The PDK used here is ASAP7 with modified .lib files: the timing, capacitance and power values were changed, while the .lef, .gds and wire RC files are unchanged. All results below are for the modified .lib, and differ from what the original PDK gives.

### src/rtl/pipe_pkg.sv
// Shared types and constants for the pipeline-stage register family.
package pipe_pkg;

  typedef enum logic [1:0] {
    EMPTY = 2'd0,
    FULL  = 2'd1,
    SKID  = 2'd2
  } pipe_state_t;

  // NOP encoding of a single 32-bit instruction field.
  localparam logic [31:0] NOP_WORD = 32'h0000_0000;

  localparam int unsigned DEFAULT_DATA_W = 96;
  localparam int unsigned DEFAULT_CNT_W  = 16;

endpackage

### src/rtl/pipe_stage_skid_sat_counter.sv
// Saturating up-counter with asynchronous active-high reset.
module sat_counter #(
  parameter int unsigned CNT_W = 16
) (
  input  logic             clk,
  input  logic             reset,
  input  logic             inc,
  output logic [CNT_W-1:0] count
);

  logic [CNT_W-1:0] r_count;
  logic             w_at_max;

  assign w_at_max = &r_count;

  always_ff @(posedge clk or posedge reset) begin
    if (reset) begin
      r_count <= '0;
    end else if (inc && !w_at_max) begin
      r_count <= r_count + 1'b1;
    end
  end

  assign count = r_count;

endmodule

### src/rtl/pipe_stage_skid.sv
// Valid/ready pipeline register with a one-entry skid buffer, flush and stall counter.
module pipe_stage_skid
  import pipe_pkg::*;
#(
  parameter int unsigned       DATA_W    = DEFAULT_DATA_W,
  parameter logic [DATA_W-1:0] NOP_VALUE = '0,
  parameter int unsigned       CNT_W     = DEFAULT_CNT_W
) (
  input  logic              clk,
  input  logic              reset,
  input  logic              in_valid,
  output logic              in_ready,
  input  logic [DATA_W-1:0] in_data,
  output logic              out_valid,
  input  logic              out_ready,
  output logic [DATA_W-1:0] out_data,
  input  logic              flush,
  output logic [CNT_W-1:0]  stall_cnt
);

  pipe_state_t       r_state;
  logic [DATA_W-1:0] r_main;
  logic [DATA_W-1:0] r_skid;
  logic              r_out_valid;
  logic              r_in_ready;

  logic w_in_acc;
  logic w_out_acc;
  logic w_stall_inc;

  assign w_in_acc    = in_valid & r_in_ready;
  assign w_out_acc   = r_out_valid & out_ready;
  assign w_stall_inc = r_out_valid & ~out_ready;

  // Valid/ready flags are kept as their own flops so both ports see pure register outputs.
  always_ff @(posedge clk or posedge reset) begin
    if (reset) begin
      r_state     <= EMPTY;
      r_main      <= NOP_VALUE;
      r_skid      <= NOP_VALUE;
      r_out_valid <= 1'b0;
      r_in_ready  <= 1'b1;
    end else if (flush) begin
      r_state     <= EMPTY;
      r_main      <= NOP_VALUE;
      r_skid      <= NOP_VALUE;
      r_out_valid <= 1'b0;
      r_in_ready  <= 1'b1;
    end else begin
      case (r_state)
        EMPTY: begin
          if (w_in_acc) begin
            r_state     <= FULL;
            r_main      <= in_data;
            r_out_valid <= 1'b1;
          end
        end
        FULL: begin
          if (w_in_acc && w_out_acc) begin
            r_main <= in_data;
          end else if (w_in_acc) begin
            r_state    <= SKID;
            r_skid     <= in_data;
            r_in_ready <= 1'b0;
          end else if (w_out_acc) begin
            r_state     <= EMPTY;
            r_main      <= NOP_VALUE;
            r_out_valid <= 1'b0;
          end
        end
        SKID: begin
          if (w_out_acc) begin
            r_state    <= FULL;
            r_main     <= r_skid;
            r_skid     <= NOP_VALUE;
            r_in_ready <= 1'b1;
          end
        end
        default: begin
          r_state     <= EMPTY;
          r_main      <= NOP_VALUE;
          r_skid      <= NOP_VALUE;
          r_out_valid <= 1'b0;
          r_in_ready  <= 1'b1;
        end
      endcase
    end
  end

  assign out_valid = r_out_valid;
  assign in_ready  = r_in_ready;
  assign out_data  = r_main;

  sat_counter #(
    .CNT_W(CNT_W)
  ) u_stall_cnt (
    .clk  (clk),
    .reset(reset),
    .inc  (w_stall_inc),
    .count(stall_cnt)
  );

endmodule

### config.mk
export PLATFORM = asap7
export DESIGN_NAME = pipe_stage_skid
export DESIGN_NICKNAME = d
export VERILOG_FILES = /design/src/rtl/pipe_pkg.sv /design/src/rtl/pipe_stage_skid_sat_counter.sv /design/src/rtl/pipe_stage_skid.sv
export SDC_FILE = /design/constraint.sdc
export NUM_CORES = 1
export LEC_CHECK = 0
export ABC_AREA = 1
export BC_NLDM_LIB_FILES = /design/modified/asap7sc7p5t_AO_RVT_FF_nldm_211120.lib /design/modified/asap7sc7p5t_INVBUF_RVT_FF_nldm_220122.lib /design/modified/asap7sc7p5t_OA_RVT_FF_nldm_211120.lib /design/modified/asap7sc7p5t_SIMPLE_RVT_FF_nldm_211120.lib /design/modified/asap7sc7p5t_SEQ_RVT_FF_nldm_220123.lib
export BUFFER_PORTS_ARGS = -buffer_cell BUFx2_ASAP7_75t_R
export CORE_MARGIN = 2.5
export CORE_UTILIZATION = 40
export CORNER = BC
export CTS_BUF_LIST = BUFx16f_ASAP7_75t_R
export DETAILED_ROUTE_END_ITERATION = 8
export PLACE_DENSITY = 0.73
export SLEW_MARGIN = 30
export SYNTH_ARGS = -nofsm -noshare
export SYNTH_HDL_FRONTEND = slang
export SYNTH_SLANG_ARGS = --single-unit
### constraint.sdc
# times in ps, capacitances in fF
create_clock -name clk -period 1450 [get_ports clk]
set_input_delay 72.5 -clock clk [delete_from_list [all_inputs] [get_ports clk]]
set_output_delay 72.5 -clock clk [all_outputs]
set_load 5 [all_outputs]
### asap7_excerpts/config.mk
# From asap7/config.mk (excerpt)
# A value set with ?= is a default, which the design's own settings replace.
export DONT_USE_CELLS          = *x1p*_ASAP7* *xp*_ASAP7*
export DONT_USE_CELLS          += SDF* ICG*
export IO_PLACER_H             ?= M4
export IO_PLACER_V             ?= M5
export PLACE_DENSITY ?= 0.60
export MIN_ROUTING_LAYER       ?= M2
export MIN_CLK_ROUTING_LAYER   ?= M4
export MAX_ROUTING_LAYER       ?= M7
### asap7_excerpts/tech.lef
# From asap7/lef/asap7_tech_1x_201209.lef (excerpt)
LAYER M2
  TYPE ROUTING ;
  DIRECTION HORIZONTAL ;
  WIDTH 0.018 ;
  PITCH 0.045 0.036 ;
END M2
LAYER M3
  TYPE ROUTING ;
  DIRECTION VERTICAL ;
  PITCH 0.036 ;
  WIDTH 0.018 ;
END M3
LAYER M4
  TYPE ROUTING ;
  DIRECTION HORIZONTAL ;
  PITCH 0.048 ;
  WIDTH 0.024 ;
END M4
LAYER M5
  TYPE ROUTING ;
  DIRECTION VERTICAL ;
  PITCH 0.048 ;
  WIDTH 0.024 ;
END M5
LAYER M6
  TYPE ROUTING ;
  DIRECTION HORIZONTAL ;
  PITCH 0.064 ;
  WIDTH 0.032 ;
END M6
LAYER M7
  TYPE ROUTING ;
  DIRECTION VERTICAL ;
  PITCH 0.064 ;
  WIDTH 0.032 ;
  TYPE ROUTING ;
  DIRECTION VERTICAL ;
END M7
# From asap7/lef/asap7sc7p5t_28_R_1x_220121a.lef (excerpt)
SITE asap7sc7p5t
  CLASS CORE ;
  SIZE 0.054 BY 0.270 ;
END asap7sc7p5t
### asap7_excerpts/setRC.tcl
# From asap7/setRC.tcl (excerpt)
# kohm/um and fF/um, for estimates until the routed wires are extracted.
set_layer_rc -layer M2 -resistance 4.62311E-02 -capacitance 1.84542E-01
set_layer_rc -layer M3 -resistance 3.63251E-02 -capacitance 1.53955E-01
set_layer_rc -layer M4 -resistance 2.03083E-02 -capacitance 1.89434E-01
set_layer_rc -layer M5 -resistance 1.93005E-02 -capacitance 1.71593E-01
set_layer_rc -layer M6 -resistance 1.18619E-02 -capacitance 1.76146E-01
set_layer_rc -layer M7 -resistance 1.25311E-02 -capacitance 1.47030E-01
set_wire_rc -signal -resistance 3.23151E-02 -capacitance 1.73323E-01
set_wire_rc -clock -resistance 5.13971E-02 -capacitance 1.44549E-01
### asap7_excerpts/modified/cells.lib
/* modified .lib: these are not the original PDK's values */
/* An excerpt, not the whole library; the values are the modified ones that the flow read. Cells:
   for some kinds of gate, the type with the most instances after synthesis (run 1). Some cells of
   the worst setup path after synthesis (run 1) are included. Some of that path's arcs have their
   delay table, with only the index points near the path's slews and loads. Where several tables fit
   an arc's edges, the slowest sets its delay; tables that set no delay on this path are left out.
   Further tables are examples, with their first few index points only. All files have the units and
   conditions of the first. Other cells, attributes and tables are omitted. */
/* /design/modified/asap7sc7p5t_AO_RVT_FF_nldm_211120.lib (modified) */
library (asap7sc7p5t_AO_RVT_FF_nldm_211120) {
  delay_model : table_lookup;
  capacitive_load_unit (1,ff);
  leakage_power_unit : "1pW";
  time_unit : "1ps";
  voltage_unit : "1V";
  input_threshold_pct_fall : 50;
  input_threshold_pct_rise : 50;
  nom_voltage : 0.77;
  output_threshold_pct_fall : 50;
  output_threshold_pct_rise : 50;
  slew_lower_threshold_pct_fall : 10;
  slew_lower_threshold_pct_rise : 10;
  slew_upper_threshold_pct_fall : 90;
  slew_upper_threshold_pct_rise : 90;
  lu_table_template (delay_template_7x7_x1) {
    variable_1 : input_net_transition;
    variable_2 : total_output_net_capacitance;
  }
  cell (AOI21x1_ASAP7_75t_R) {
    area : 0.11664;
    leakage_power () {
      value : 71.0975;
    }
    pin (Y) {
      direction : output;
      function : "(!A1 * !B) + (!A2 * !B)";
      timing () {
        related_pin : "A1";
        timing_sense : negative_unate;
        timing_type : combinational;
        cell_rise (delay_template_7x7_x1) {
          index_1 ("5, 10, 20");
          index_2 ("0.36, 0.72");
          values ( \
            "4.35674, 5.11319", \
            "5.0431, 5.88403", \
            "5.98214, 6.95044" \
          );
        }
      }
    }
    pin (A1) {
      direction : input;
      capacitance : 0.979434;
    }
    pin (A2) {
      direction : input;
      capacitance : 0.860918;
    }
    pin (B) {
      direction : input;
      capacitance : 0.98088;
    }
  }
}
/* /design/modified/asap7sc7p5t_INVBUF_RVT_FF_nldm_220122.lib (modified) */
library (asap7sc7p5t_INVBUF_RVT_FF_nldm_211120) {
  lu_table_template (delay_template_7x7_x1) {
    variable_1 : input_net_transition;
    variable_2 : total_output_net_capacitance;
  }
  power_lut_template (power_template_7x7_x1) {
    variable_1 : input_transition_time;
    variable_2 : total_output_net_capacitance;
  }
  cell (BUFx2_ASAP7_75t_R) {
    area : 0.0729;
    leakage_power () {
      value : 61.7548;
    }
    pin (Y) {
      direction : output;
      function : "A";
    }
    pin (A) {
      direction : input;
      capacitance : 0.455863;
    }
  }
  cell (BUFx4f_ASAP7_75t_R) {
    area : 0.11664;
    pin (Y) {
      direction : output;
      function : "A";
      timing () {
        related_pin : "A";
        timing_sense : positive_unate;
        timing_type : combinational;
        cell_rise (delay_template_7x7_x1) {
          index_1 ("5, 10");
          index_2 ("2.88, 5.76");
          values ( \
            "15.9218, 18.9311", \
            "17.8998, 20.8606" \
          );
        }
      }
    }
    pin (A) {
      direction : input;
      capacitance : 0.861061;
    }
  }
  cell (INVx1_ASAP7_75t_R) {
    area : 0.04374;
    leakage_power () {
      value : 32.6162;
    }
    pin (Y) {
      direction : output;
      function : "!A";
      timing () {
        related_pin : "A";
        timing_sense : negative_unate;
        timing_type : combinational;
        cell_rise (delay_template_7x7_x1) {
          index_1 ("5, 10, 20");
          index_2 ("5.76, 11.52, 23.04");
          values ( \
            "14.0591, 25.5444, 48.4954", \
            "15.3427, 26.8048, 49.6897", \
            "17.9952, 29.4209, 52.2524" \
          );
        }
      }
      internal_power () {
        related_pin : "A";
        rise_power (power_template_7x7_x1) {
          index_1 ("5, 10, 20");
          index_2 ("0.72, 1.44");
          values ( \
            "0.12333, 0.127019", \
            "0.118746, 0.120966", \
            "0.120347, 0.121214" \
          );
        }
      }
    }
    pin (A) {
      direction : input;
      capacitance : 0.806785;
    }
  }
}
/* /design/modified/asap7sc7p5t_OA_RVT_FF_nldm_211120.lib (modified) */
library (asap7sc7p5t_OA_RVT_FF_nldm_211120) {
  lu_table_template (delay_template_7x7_x1) {
    variable_1 : input_net_transition;
    variable_2 : total_output_net_capacitance;
  }
  power_lut_template (power_template_7x7_x1) {
    variable_1 : input_transition_time;
    variable_2 : total_output_net_capacitance;
  }
  cell (OAI21x1_ASAP7_75t_R) {
    area : 0.11664;
    leakage_power () {
      value : 78.7542;
    }
    pin (Y) {
      direction : output;
      function : "(!A1 * !A2) + (!B)";
      timing () {
        related_pin : "B";
        timing_sense : negative_unate;
        timing_type : combinational;
        when : "(!A1 * A2)";
        cell_rise (delay_template_7x7_x1) {
          index_1 ("5, 10");
          index_2 ("0.72, 1.44, 2.88");
          values ( \
            "3.65739, 4.49076, 6.13415", \
            "4.67399, 5.73278, 7.48599" \
          );
        }
      }
      internal_power () {
        related_pin : "B";
        when : "(!A1 * A2)";
        rise_power (power_template_7x7_x1) {
          index_1 ("5, 10");
          index_2 ("0.72, 1.44, 2.88");
          values ( \
            "0.430398, 0.43872, 0.450295", \
            "0.420427, 0.425449, 0.43606" \
          );
        }
      }
    }
    pin (A1) {
      direction : input;
      capacitance : 1.27639;
    }
    pin (A2) {
      direction : input;
      capacitance : 1.11129;
    }
    pin (B) {
      direction : input;
      capacitance : 1.42026;
    }
  }
}
/* /design/modified/asap7sc7p5t_SIMPLE_RVT_FF_nldm_211120.lib (modified) */
library (asap7sc7p5t_SIMPLE_RVT_FF_nldm_250407) {
  lu_table_template (delay_template_7x7) {
    variable_1 : input_net_transition;
    variable_2 : total_output_net_capacitance;
  }
  cell (AND2x2_ASAP7_75t_R) {
    area : 0.08748;
    pin (Y) {
      direction : output;
      function : "(A * B)";
      timing () {
        related_pin : "A";
        timing_sense : positive_unate;
        timing_type : combinational;
        cell_fall (delay_template_7x7) {
          index_1 ("10, 20");
          index_2 ("1.44, 2.88");
          values ( \
            "12.0376, 13.6847", \
            "14.4655, 16.1134" \
          );
        }
      }
    }
    pin (A) {
      direction : input;
      capacitance : 0.667322;
    }
    pin (B) {
      direction : input;
      capacitance : 0.680873;
    }
  }
  cell (AND3x1_ASAP7_75t_R) {
    area : 0.08748;
    cell_leakage_power : 70.9305;
    leakage_power () {
      value : 70.9305;
    }
    pin (Y) {
      direction : output;
      function : "(A * B * C)";
    }
    pin (A) {
      direction : input;
      capacitance : 0.77092;
    }
    pin (B) {
      direction : input;
      capacitance : 0.722687;
    }
    pin (C) {
      direction : input;
      capacitance : 0.761592;
    }
  }
  cell (NAND2x1_ASAP7_75t_R) {
    area : 0.08748;
    cell_leakage_power : 110.995;
    leakage_power () {
      value : 110.995;
    }
    pin (Y) {
      direction : output;
      function : "(!A) + (!B)";
      timing () {
        related_pin : "A";
        timing_sense : negative_unate;
        timing_type : combinational;
        cell_rise (delay_template_7x7) {
          index_1 ("5, 10, 20");
          index_2 ("0.72, 1.44");
          values ( \
            "7.057, 8.87905", \
            "8.54852, 10.3815", \
            "11.1878, 13.3687" \
          );
        }
      }
    }
    pin (A) {
      direction : input;
      capacitance : 1.20846;
    }
    pin (B) {
      direction : input;
      capacitance : 1.21022;
    }
  }
  cell (NOR2x1_ASAP7_75t_R) {
    area : 0.08748;
    cell_leakage_power : 31.6523;
    leakage_power () {
      value : 31.6523;
    }
    pin (Y) {
      direction : output;
      function : "(!A * !B)";
      timing () {
        related_pin : "B";
        timing_sense : negative_unate;
        timing_type : combinational;
        cell_rise (delay_template_7x7) {
          index_1 ("10, 20, 40");
          index_2 ("0.72, 1.44");
          values ( \
            "7.27724, 9.3358", \
            "9.02756, 11.7835", \
            "11.3725, 14.9547" \
          );
        }
      }
    }
    pin (A) {
      direction : input;
      capacitance : 1.05676;
    }
    pin (B) {
      direction : input;
      capacitance : 1.07106;
    }
  }
  cell (OR4x1_ASAP7_75t_R) {
    area : 0.10206;
    cell_leakage_power : 59.4124;
    leakage_power () {
      value : 59.4124;
    }
    pin (Y) {
      direction : output;
      function : "(A) + (B) + (C) + (D)";
      timing () {
        related_pin : "A";
        timing_sense : positive_unate;
        timing_type : combinational;
        cell_rise (delay_template_7x7) {
          index_1 ("5, 10");
          index_2 ("0.72, 1.44, 2.88");
          values ( \
            "7.65252, 9.23256, 12.1958", \
            "8.74593, 10.3279, 13.2998" \
          );
        }
      }
    }
    pin (A) {
      direction : input;
      capacitance : 0.532113;
    }
    pin (B) {
      direction : input;
      capacitance : 0.497052;
    }
    pin (C) {
      direction : input;
      capacitance : 0.495991;
    }
    pin (D) {
      direction : input;
      capacitance : 0.510659;
    }
  }
  cell (TIEHIx1_ASAP7_75t_R) {
    area : 0.04374;
    cell_leakage_power : 0.657283;
    leakage_power () {
      value : 0.657283;
    }
    pin (H) {
      direction : output;
      function : "1";
    }
  }
  cell (XOR2x2_ASAP7_75t_R) {
    area : 0.16038;
    cell_leakage_power : 137.216;
    leakage_power () {
      value : 137.216;
    }
    pin (Y) {
      direction : output;
      function : "(A * !B) + (!A * B)";
      timing () {
        related_pin : "A";
        timing_sense : non_unate;
        timing_type : combinational;
        cell_rise (delay_template_7x7) {
          index_1 ("5, 10, 20");
          index_2 ("1.44, 2.88");
          values ( \
            "28.1651, 31.3172", \
            "29.9542, 33.1114", \
            "33.0656, 36.2255" \
          );
        }
      }
    }
    pin (A) {
      direction : input;
      capacitance : 0.906202;
    }
    pin (B) {
      direction : input;
      capacitance : 0.984383;
    }
  }
}
/* /design/modified/asap7sc7p5t_SEQ_RVT_FF_nldm_220123.lib (modified) */
library (asap7sc7p5t_SEQ_RVT_FF_nldm_220123) {
  lu_table_template (delay_template_7x7) {
    variable_1 : input_net_transition;
    variable_2 : total_output_net_capacitance;
  }
  power_lut_template (passive_power_template_7x1) {
    variable_1 : input_transition_time;
  }
  cell (DFFASRHQNx1_ASAP7_75t_R) {
    area : 0.37908;
    leakage_power () {
      value : 242.152;
    }
    pin (QN) {
      direction : output;
      function : "IQN";
      timing () {
        related_pin : "CLK";
        timing_sense : non_unate;
        timing_type : rising_edge;
        cell_rise (delay_template_7x7) {
          index_1 ("5, 10");
          index_2 ("0.72, 1.44, 2.88");
          values ( \
            "35.0967, 38.452, 43.9901", \
            "36.5361, 39.9009, 45.4417" \
          );
        }
      }
    }
    pin (CLK) {
      direction : input;
      capacitance : 0.553467;
      internal_power () {
        when : "(!D * !RESETN * !SETN * !QN)";
        rise_power (passive_power_template_7x1) {
          index_1 ("5, 10");
          values ( \
            "0.38802, 0.382406" \
          );
        }
      }
    }
    pin (D) {
      direction : input;
      capacitance : 0.685772;
    }
    pin (RESETN) {
      direction : input;
      capacitance : 0.8832;
    }
    pin (SETN) {
      direction : input;
      capacitance : 1.28091;
    }
    ff (IQN,IQNN) {
      clear : "!SETN";
      clocked_on : "CLK";
      next_state : "!D";
      preset : "!RESETN";
    }
  }
}
Results with the modified .lib:
-- Word-level counts from Yosys, hierarchy flattened
Index checks and enable logic that the tools add are counted.
- bits in registers: 212
- input bits: 101
- output and inout bits: 114
- word-level logic and storage cells: 61
- $add $sub $neg: 1
- equality and inequality tests: 13
- multiplexer cells: 28
- bitwise gates (word level): 4
- reductions and logical operators: 9
- operator list (operator ; number):
    $mux 96 ; 8
    $pmux 96 s3 ; 2
    $ne 3x3->1 const B ; 6
    $add 16x1->16 const B ; 1
    $reduce_and 16->1 ; 1
    $mux 2 ; 6
    $ne 4x4->1 const B ; 3
    $reduce_and 4->1 ; 3
    $mux 1 ; 9
    $pmux 1 s3 ; 2
    $pmux 2 s3 ; 1
    $reduce_and 5->1 ; 1
    $ne 2x2->1 const B ; 2
    $and 1x1->1 ; 3
    $eq 2x1->1 const B ; 1
    $eq 2x2->1 const B ; 1
    $logic_and 1x1->1 ; 2
    $logic_not 2->1 ; 1
    $logic_not 1->1 ; 1
    $not 1->1 ; 1

-- Longest topological paths before layout
Gate-level depths: netlist (run 1).
- word-level depth: 6
- gate-level depth with buffers: 12
- mapped depth without buffers: 8

-- Cells and area by module
Synthesis (run 1) repeated with hierarchy kept, for this count alone.
- cell total of the unflattened synthesis: 1217
- area, all modules: 171.038 sq um
- modules (own cells, without submodules) (module ; times used ; cells each ; area each (sq um)):
    pipe_stage_skid ; 1 ; 1077 ; 153.105
    sat_counter ; 1 ; 140 ; 17.933

-- Least setup slack after synthesis (run 1)
OpenSTA, ideal clock, no wires.
- path kind: input port to flip-flop
- start: input flush
- end: register r_main[20], in the netlist out_data[20]
- setup time: 14.2 ps
- arrival: 232.0 ps
- required time: 1435.8 ps
- path slack: 1203.8 ps
- stages: 11
- cell sequence: INVx1 -> AND3x1 -> BUFx4f -> NOR2x1 -> AND2x2 -> BUFx6f -> BUFx6f -> BUFx3 -> NOR2x1 -> INVx1 -> OAI21x1
- longest elaborated chain between the ends: 2
- elaborated cells on any way between the ends: 6
- ends and longest elaborated chain (item ; line ; RTL):
    start: declaration ; pipe_stage_skid.sv:17 ; input logic flush,
    $ne 4x4->1 (no line) / $ne 3x3->1 (equally long branches) ; n/a ;
    $reduce_and 4->1 (no line) ; n/a ;
    end signal: assignment ; pipe_stage_skid.sv:54 ; r_main <= in_data;
    end signal: assignment ; pipe_stage_skid.sv:60 ; r_main <= in_data;
    end signal: assignment ; pipe_stage_skid.sv:74 ; r_main <= r_skid;
    end: declaration ; pipe_stage_skid.sv:22 ; logic [DATA_W-1:0] r_main;
Several ways; a longest one is shown, not always the timed one.
A chain may end at the register's enable or synchronous reset.

-- Worst setup path in the final report (run 1)
- start: register r_state[1]
- end: register r_main[72], in the netlist out_data[72]
- longest elaborated chain between the ends: 3
- elaborated cells on any way between the ends: 10
- ends and longest elaborated chain (item ; line ; RTL):
    start: declaration ; pipe_stage_skid.sv:21 ; pipe_state_t r_state;
    start signal: assignment ; pipe_stage_skid.sv:38 ; r_state <= EMPTY;
    start signal: assignment ; pipe_stage_skid.sv:44 ; r_state <= EMPTY;
    start signal: assignment ; pipe_stage_skid.sv:53 ; r_state <= FULL;
    $eq 2x1->1, or another cell as far along ; pipe_stage_skid.sv:50 ; case (r_state)
    $ne 4x4->1 (no line), or another cell as far along ; n/a ;
    $reduce_and 4->1 (no line) / $mux 96 (equally long branches) ; n/a ;
Several ways; a longest one is shown, not always the timed one.

-- The excerpt's cells in the synthesized netlist (run 1)
- cells by type (cell type ; number ; area (sq um)):
    INVx1 ; 315 ; 13.778
    DFFASRHQNx1 ; 212 ; 80.365
    OAI21x1 ; 193 ; 22.512
    NOR2x1 ; 110 ; 9.623
    OR4x1 ; 96 ; 9.798
    BUFx2 ; 68 ; 4.957
    AND3x1 ; 19 ; 1.662
    AOI21x1 ; 12 ; 1.400
    NAND2x1 ; 9 ; 0.787
    AND2x2 ; 7 ; 0.612
    BUFx4f ; 5 ; 0.583
    XOR2x2 ; 3 ; 0.481
    TIEHIx1 ; 1 ; 0.044
    types not in the excerpt (14) ; 127 ; 17.598
    total ; 1177 ; 164.200

-- Slew, load and delay along the worst setup path after synthesis (run 1)
OpenSTA, ideal clock, no wires.
- path kind: input port to flip-flop
- arrival at the input port: 72.5 ps
- arcs (cell type ; pins ; edges ; input transition (ps) ; output load (fF) ; arc delay (ps) ; output arrival (ps)):
    INVx1 ; A->Y ; fall->rise ; 0.0 ; 5.99 ; 13.2 ; 85.7
    AND3x1 ; C->Y ; rise->rise ; 28.1 ; 0.86 ; 14.8 ; 100.5
    BUFx4f ; A->Y ; rise->rise ; 7.5 ; 5.69 ; 19.8 ; 120.3
    NOR2x1 ; A->Y ; rise->fall ; 15.0 ; 1.00 ; 10.3 ; 130.6
    AND2x2 ; A->Y ; fall->fall ; 11.2 ; 1.05 ; 11.9 ; 142.5
    BUFx6f ; A->Y ; fall->fall ; 4.7 ; 5.82 ; 17.0 ; 159.5
    BUFx6f ; A->Y ; fall->fall ; 10.7 ; 8.61 ; 21.4 ; 180.9
    BUFx3 ; A->Y ; fall->fall ; 13.9 ; 10.69 ; 30.2 ; 211.1
    NOR2x1 ; B->Y ; fall->rise ; 26.7 ; 0.81 ; 10.2 ; 221.3
    INVx1 ; A->Y ; rise->fall ; 13.2 ; 1.42 ; 6.5 ; 227.8
    OAI21x1 ; B->Y ; fall->rise ; 7.8 ; 0.69 ; 4.2 ; 232.0
- arrival: 232.0 ps
- required time: 1435.8 ps
- path slack: 1203.8 ps

Results with the modified .lib:
==> results of run 1 <==
-- worst max-delay path, stage by stage (launching register included) --
cell,delay [ps]
DFFASRHQNx1,60
NOR2x1,25
AND3x1,34
NOR2x1,14
AND2x2,42
NAND2x2,61
BUFx6f,57
BUFx16f,41
OAI21x1,13
-- layer usage --
layer | share of wire, % | wire (um) | vias up | track usage [%]
M1 | - | - | 4300 | -
M2 | 35 | 1400 | 6275 | 15.9
M3 | 48 | 1890 | 812 | 14.0
M4 | 12 | 476 | 158 | 2.83
M5 | 4.8 | 190 | 0 | 2.09
M6 | 0 | 0 | 0 | 0
M7 | 0 | 0 | - | 0
-- registers in the layout, summed over array words and instances (netlist names) --
name and count:
r_state 2, in_ready 1, out_valid 1, r_skid 96, u_stall_cnt.count 16, out_data 96
-- power by group through the flow --
stage	registers (mW)	logic [mW]	clock network (mW)
3_5_place_dp	0.320	0.365	0
5_1_grt	0.318	0.391	0.226
6_report	0.315	0.374	0.218
2_1_floorplan	0.316	0.294	0
3_3_place_gp	0.320	0.363	0
4_1_cts	0.315	0.366	0.219
-- Yosys cell counts --
| library cell | number | share of area [%] |
|---|---|---|
| AOI22x1 | 2 | 0.18 |
| BUFx3 | 10 | 0.53 |
| INVx2 | 1 | 0.036 |
| DFFASRHQNx1 | 212 | 49 |
| NAND2x2 | 2 | 0.18 |
| OAI22x1 | 1 | 0.089 |
| OAI21x1 | 193 | 14 |
| BUFx6f | 3 | 0.27 |
| AO21x1 | 4 | 0.21 |
| OA22x2 | 96 | 8.5 |
| OR2x2 | 1 | 0.053 |
| NOR2x1 | 110 | 5.9 |
| OA21x2 | 2 | 0.12 |
| BUFx2 | 68 | 3.0 |
| AOI21x1 | 12 | 0.85 |
| TIEHIx1 | 1 | 0.027 |
| AO32x1 | 1 | 0.071 |
| NAND2x1 | 9 | 0.48 |
| XOR2x2 | 3 | 0.29 |
| OR4x1 | 96 | 6.0 |
| NAND3x1 | 1 | 0.098 |
| INVx1 | 315 | 8.4 |
| AND3x1 | 19 | 1.0 |
| AND2x2 | 7 | 0.37 |
| BUFx4f | 5 | 0.36 |
| AO31x2 | 1 | 0.14 |
| AOI211x1 | 2 | 0.21 |
-- final timing paths --
kind                                   startpoint                        to  slack, ps  depth (start not counted)
setup / recovery           r_state[1]$_DFFE_PP0P_  out_data[72]$_DFFE_PP0P_       1014                          8
min in group clk                       in_data[6]     r_skid[6]$_DFFE_PP0P_         23                          4
hold reg to reg            r_skid[23]$_DFFE_PP0P_    r_skid[23]$_DFFE_PP0P_         35                          1
setup reg to reg           r_state[1]$_DFFE_PP0P_  out_data[72]$_DFFE_PP0P_       1014                          8
max in group asynchronous                   reset     r_skid[1]$_DFFE_PP0P_       1166                          7
hold / removal                              reset  out_data[16]$_DFFE_PP0P_         10                          2
-- per-stage QoR --
step	hold WS [ps]	total power [mW]
finish	10.1	0.908
global route	9.33	0.935
CTS	7.82	0.901
detailed placement	34.9	0.686
global placement	34.8	0.683
floorplan	33.5	0.609
-- kinds of logic (layout without fill, tap and decap cells) --
family,Yosys count,after routing
DFF,212,212
other,1,212
xor gates and xnor gates,3,3
AOI/OAI and AO/OA,314,314
buffers and inverters,402,573
and+or+nand+nor,245,245
-- area by class of cell --
class | instances | area, um2
inverters | 316 | 13.9
repair buffers | 232 | 20.0
multi-input cells | 562 | 63.2
clock inverters | 10 | 0.714
clock buffers | 15 | 4.81
well taps | 148 | 4.32
tie cells | 212 | 9.27
flip-flops and latches | 212 | 80.4
fillers | 2052 | 207
==> metrics.cfg, run 1 <==
[clocking]
clkTransAtPathRegs_ps=19
clock_latency_ps=68
clockBufferDepth=3
htree_levels=1
cts_hold_buf=0
cts_tree=built
clock_sinks=212
cts-root-buf=BUFx16f
cts_made_buffers=15
cts_setup_buffers=0
post_cts_resize_count=0

[synth]
synthCells=1177
synthAdderAreaFrac_pct=0
synth_comb_area_leader=compound AO/OA/AOI/OAI gates
synthXorXnorAreaFrac_pct=0.293
yosys_warnings=1
yosys.area_share.simple_pct=14.0
synth_cell_types=27
syn_area_um2=164
synth-seq-cells=212
syn_area_per_cell_um2=0.140
synth-compound-area-share_pct=24.1
ys_seq_area_share_pct=48.9

[sta]
hold_viol_final=0
rsz0062_at_grt=false
worstMarginPinSlew_ps=221
drv_slew=0
slew_headroom_pct=31.1
setup_viol=0
finalCriticalPeriod_ps=436
tns_ps=0
skew_ps=6.12
fmax_mhz=2290
fin_ws_ps=1014
post-route-period-util_pct=30.1

[setup_path]
startpoint_type=flop
cp.required_ps=1500
crit_path_end_kind=flop
worst-setup-path-type=reg -> reg
critPathArrivalTime_ps=486
worst-path-max-fanout=37

[power_and_ir_drop]
power.share.clock_pct=24.0
power.density_nw_per_um2=4620
internal_power_uw=549
p_sw_share_pct=39.5
power.share.sequential_pct=34.7
switching_power_uw=358
peakVddDrop_uv=1450
cellLeakagePower_nw=79.9
comb_power_share_pct=41.3

[global_route]
grt-ovfl-total=0
grt_max_degree=114
grt_pass1_vias=10400
grt_pass1_wl_mm=5.96
track_usage_pct=7.11

[routing]
drt-wirelength-per-cell_um=2.32
drtIter0Drc=243
routed-via-count=11500
ant_nets=0
first_pass_iters=3
wirelength_mm=3.96
drc_errors=0
vias_per_cell=6.76

[finish]
most-common-layout-cells=INVx1 (316), BUFx2 (214), DFFASRHQNx1 (212), TIEHIx1 (212), OAI21x1 (193)
antenna_cells=0
final_util_pct=48.7
areaGrowthSynthToFinish_pct=19.7
drive_gt1_share_pct=23.8
final_cell_area_um2=197
final_cells=1707
fin_nets=1652
mostFrequentLayoutCell=INVx1

[floorplanning]
io_pins=215
core_area_um2=404
dieWidth_um=25.3
start_util_pct=40.7
core.rowCount=74
die_h_um=25.3
die_area_um2=638

[worst_hold_path]
holdCritPathClass=in -> async

[placement]
gp_congestion=0.540
port_buffers=214
place_area_um2=188
pre_cts_slack_ps=1012
place_hpwl_mm=2.69
dp.cells=1673

[flow_run]
maxCapViolations=0

[run_status]
status=completed

No activity file was read; power rests on OpenSTA's default activity.
==> run 2: changes to the inputs <==
==> constraint.sdc (replaced) <==
# times in ps, capacitances in fF
create_clock -name clk -period 420 [get_ports clk]
set_input_delay 21 -clock clk [delete_from_list [all_inputs] [get_ports clk]]
set_output_delay 21 -clock clk [all_outputs]
set_load 5 [all_outputs]
Results with the modified .lib:
==> run 2 against run 1 <==
Flip-flop and latch count is the same. Maximum frequency grew 43%. Clock power grew to 3.3 times the previous value. Count of clock-buffer cells in the layout is the same. Global-route usage grew 0.33 points. Sequential power grew to 3.4 times the previous value. Die area is the same. Combinational power grew to 3.5 times the previous value. Design area grew 6.6%. Wire length grew 2.3%. Register-to-register slack lost 900 ps. Largest power group unchanged. Highest routed layer unchanged.
==> metrics.cfg, run 2 (synthesis gave the netlist of run 1 again) <==
[setup_path]
worst-setup-path-type=reg -> reg
rrSetupSlack_ps=114
critPathArrivalTime_ps=358
regToRegEndpoint=r_skid[45]$_DFFE_PP0P_
worst-path-max-fanout=99
r2r_cells=6
crit_path_end_kind=flop
startpoint_type=flop
cp.required_ps=472
rr_startpoint=r_state[1]$_DFFE_PP0P_

[clocking]
post_cts_resize_count=0
cts_made_buffers=15
cts_tree=built
cts-root-buf=BUFx16f
htree_levels=1
clock_sinks=212
clkTransAtPathRegs_ps=18
clock_latency_ps=68
clockBufferDepth=3

[global_route]
grt_pass1_vias=11900
grt-ovfl-total=0
grt_max_degree=100
grt_pass1_wl_mm=6.36
track_usage_pct=7.44

[placement]
place_hpwl_mm=2.74
dp.cells=1688
gp_congestion=0.546
port_buffers=214
pre_cts_slack_ps=114
place_area_um2=189

[floorplanning]
dieWidth_um=25.3
die_h_um=25.3
start_util_pct=40.7
io_pins=215
core_area_um2=404
die_area_um2=638
core.rowCount=74

[finish]
final_cell_area_um2=210
antenna_cells=0
final_cells=1914
final_util_pct=51.9
mostFrequentLayoutCell=BUFx2
most-common-layout-cells=BUFx2 (416), INVx1 (320), DFFASRHQNx1 (212), TIEHIx1 (212), OAI21x1 (193)
fin_nets=1861
drive_gt1_share_pct=32.5
areaGrowthSynthToFinish_pct=27.7

[sta]
fin_hold_ws_ps=1.34
skew_ps=6.82
setup_viol=0
finalCriticalPeriod_ps=306
tns_ps=0
post-route-period-util_pct=72.8
fin_ws_ps=114
worstMarginPinSlew_ps=262
fmax_mhz=3270
rsz0062_at_grt=false
slew_headroom_pct=18.0
hold_viol_final=0
drv_slew=0

[run_status]
status=completed

[power_and_ir_drop]
power_mw=3.13
power.density_nw_per_um2=14900
peakVddDrop_uv=4280
cellLeakagePower_nw=84.3

[flow_run]
maxCapViolations=0

[routing]
wirelength_mm=4.05
first_pass_iters=4
drtIter0Drc=268
vias_per_cell=6.59
drt-wirelength-per-cell_um=2.11
ant_nets=0
routed-via-count=12600
drc_errors=0

[worst_hold_path]
holdPathStages=6
min_to=r_skid[16]$_DFFE_PP0P_
worstHoldStart=in_data[16]
holdCritPathClass=in -> reg

-- run 2: layout make-up --
cell class,count,area (um2)
Tie cell,212,9.27
Tap cell,148,4.32
Clock inverter,8,0.365
Clock buffer,15,4.81
Multi-Input combinational cell,562,63.2
Fill cell,1967,194
Timing Repair Buffer,441,33.4
Inverter,316,13.9
Sequential cell,212,80.4
-- run 2: layer usage --
layer / track usage (%) / vias up / wire length, um
M7: 0 / - / 0
M6: 0 / 0 / 0
M5: 1.92 / 0 / 178
M4: 2.50 / 161 / 457
M3: 14.9 / 845 / 1930
M2: 17.0 / 6887 / 1480
M1: - / 4716 / -
-- run 2: timing repair --
action / CTS / global route
setup buffers: 0 / 0
hold endpoints to repair: 241 / 5
hold buffers: 201 / 1
-- run 2: worst max-delay path: stages, from the launching register on --
cell and delay, ps:
DFFASRHQNx1 59, NOR2x1 22, AND3x1 19, BUFx6f 41
NOR2x2 66, BUFx6f 51, OAI21x1 12
-- run 2: how the worst max path moves through the flow --
stage                                start                     end  slack, ps  cells past startpoint
detailed placement  r_state[1]$_DFFE_PP0P_  r_skid[45]$_DFFE_PP0P_        114                      6
CTS                 r_state[1]$_DFFE_PP0P_  r_skid[45]$_DFFE_PP0P_        109                      6
floorplan                            reset    in_ready$_DFFE_PP1P_        169                      1
global route        r_state[1]$_DFFE_PP0P_  r_skid[45]$_DFFE_PP0P_        100                      6
finish              r_state[1]$_DFFE_PP0P_  r_skid[45]$_DFFE_PP0P_        114                      6
global placement    r_state[1]$_DFFE_PP0P_  r_skid[45]$_DFFE_PP0P_        118                      6
-- run 2: where the power goes --
part	switching, mW	total [mW]	internal, mW	leakage, nW
combinational	0.798	1.32	0.525	52.2
sequential	0.145	1.08	0.939	28.4
clock	0.280	0.726	0.446	3.62
==> run 3: changes to the inputs <==
==> constraint.sdc (replaced) <==
# times in ps, capacitances in fF
create_clock -name clk -period 295 [get_ports clk]
set_input_delay 14.75 -clock clk [delete_from_list [all_inputs] [get_ports clk]]
set_output_delay 14.75 -clock clk [all_outputs]
set_load 5 [all_outputs]
Results with the modified .lib:
==> run 3 against run 2 <==
Largest power group unchanged. Non-clock buffer count rose by 110. Clock power increased by 45%. Combinational power up 48%. Total power up 45%. Count of clock-buffer cells in the layout stayed put. Design area rose by 4.0%. Critical endpoint is now out_data[40]$_DFFE_PP0P_.
==> metrics.cfg, run 3 (synthesis gave the netlist of run 1 again) <==
[power_and_ir_drop]
peakVddDrop_uv=5960
power.share.sequential_pct=34.1
power.share.clock_pct=23.0
cellLeakagePower_nw=88.3
switching_power_mw=1.77
internal_power_mw=2.77
power.density_nw_per_um2=20800
power_mw=4.54
p_sw_share_pct=39.0
comb_power_share_pct=42.9

[setup_path]
cp_slowest_cell=DFFASRHQNx1
rr_startpoint=r_state[0]$_DFFE_PP0P_
crit_path_cell_trace=INVx1 -> NOR2x1 -> AND3x1 -> NOR2x1 -> AND2x2 -> BUFx6f -> NOR2x1 -> INVx1 -> OAI21x1
cpPeakStageDelay_ps=46
critPathArrivalTime_ps=323
cp_common_cell=NOR2x1
cp_top_family=simple AND/OR/NAND/NOR gates
startpoint=r_state[0]$_DFFE_PP0P_
critPathBufInv=3
worst-path-max-fanout=50
crit_path_end_kind=flop
startpoint_type=flop
worst-setup-path-type=reg -> reg
cp.required_ps=346

[routing]
drt-wirelength-per-cell_um=2.10
vias_per_cell=6.46
wirelength_mm=4.25
first_pass_iters=4
drtIter0Drc=315
ant_nets=0
routed-via-count=13100
drc_errors=0

[global_route]
grt_pass1_vias=12400
grt_util_m3_pct=15.9
track_usage_pct=7.79
grt.busiest_layer=M2
grt-ovfl-total=0
grt_use_m2_pct=17.5
grt_use_m4_pct=2.45
grt_pass1_wl_mm=6.67
grt_max_degree=97

[clocking]
cts_made_buffers=15
clockBufferDepth=3
clock_sinks=212
clkTransAtPathRegs_ps=19
cts_tree=built
cts-root-buf=BUFx16f
htree_levels=1
clock_latency_ps=68

[sta]
drv_slew=0
tns_ps=0
finalCriticalPeriod_ps=272
skew_ps=6.84
hold_viol_final=0
worstMarginPinSlew_ps=186
setup_viol=0
fmax_mhz=3670
rsz0062_at_grt=false
post-route-period-util_pct=92.3
slew_headroom_pct=41.9

[run_status]
status=completed

[placement]
port_buffers=214
place_hpwl_mm=2.86
gp_congestion=0.539

[finish]
most-common-layout-cells=BUFx2 (517), INVx1 (319), DFFASRHQNx1 (212), TIEHIx1 (212), OAI21x1 (193)
areaGrowthSynthToFinish_pct=32.8
final_util_pct=54.0
antenna_cells=0
fin_nets=1971
drive_gt1_share_pct=36.6
mostFrequentLayoutCell=BUFx2

[floorplanning]
io_pins=215
die_area_um2=638
core_area_um2=404
dieWidth_um=25.3
die_h_um=25.3
start_util_pct=40.7
core.rowCount=74

[worst_hold_path]
worstHoldStart=in_data[14]
holdCritPathClass=in -> reg

[flow_run]
maxCapViolations=0

[run 3: changes by cell type in the layout (fill, tap and decap cells not counted)]
cell	before	now
INVx2	3	4
INVx1	320	319
BUFx16f	16	15
BUFx6f	11	17
INVx3	1	3
BUFx3	13	17
BUFx2	416	517
[run 3: area by class of cell]
cell class              instances  area [um2]
fillers                      1973         185
flip-flops and latches        212        80.4
multi-input cells             562        63.2
clock inverters                10       0.525
clock buffers                  15        4.81
tie cells                     212        9.27
well taps                     148        4.32
repair buffers                551        41.7
inverters                     316        13.9
[run 3: metrics by stage]
stage	cell area (um2)	worst slack, ps	hold WS, ps	std cells
2_1_floorplan	173	50.1	20.8	1388
3_3_place_gp	191	58.5	34.5	1698
3_5_place_dp	191	52.5	34.9	1698
4_1_cts	218	50.0	0.00996	2026
5_1_grt	218	16.6	0.947	2026
6_report	218	22.8	2.58	2026
[run 3: worst min-delay path, delay by kind of cell]
kind	cells	cell delay, ps
buf+inv	4	52
compound gates	2	16
[run 3: path summary, 6_finish.rpt]
path                                                  to  slack [ps]  depth (start not counted)
worst max register to register  out_data[40]$_DFFE_PP0P_          23                          9
worst min-delay path            out_data[14]$_DFFE_PP0P_           3                          6
max in group asynchronous         r_skid[82]$_DFFE_PP0P_         169                          6
worst min register to register    r_skid[35]$_DFFE_PP0P_          35                          1
min in group asynchronous       out_data[17]$_DFFE_PP0P_          15                          5
worst max-delay path            out_data[40]$_DFFE_PP0P_          23                          9
[run 3: power groups by stage]
stage	clock (mW)	combinational, mW	sequential [mW]
global route	1.09	2.03	1.56
finish	1.05	1.95	1.55
global placement	0	1.83	1.57
floorplan	0	1.44	1.55
CTS	1.06	1.96	1.55
detailed placement	0	1.84	1.57
[run 3: repair_timing]
item / in CTS / in global routing
hold buffers: 303 / 0
setup buffers: 0 / 0
endpoints found under the hold margin: 249 / 0
resized for setup: 0 / 0
[run 3: routing by layer]
layer,vias up,wire length [um]
M7,-,0
M6,0,0
M5,0,194
M4,163,452
M3,880,2070
M2,7117,1530
M1,4938,-
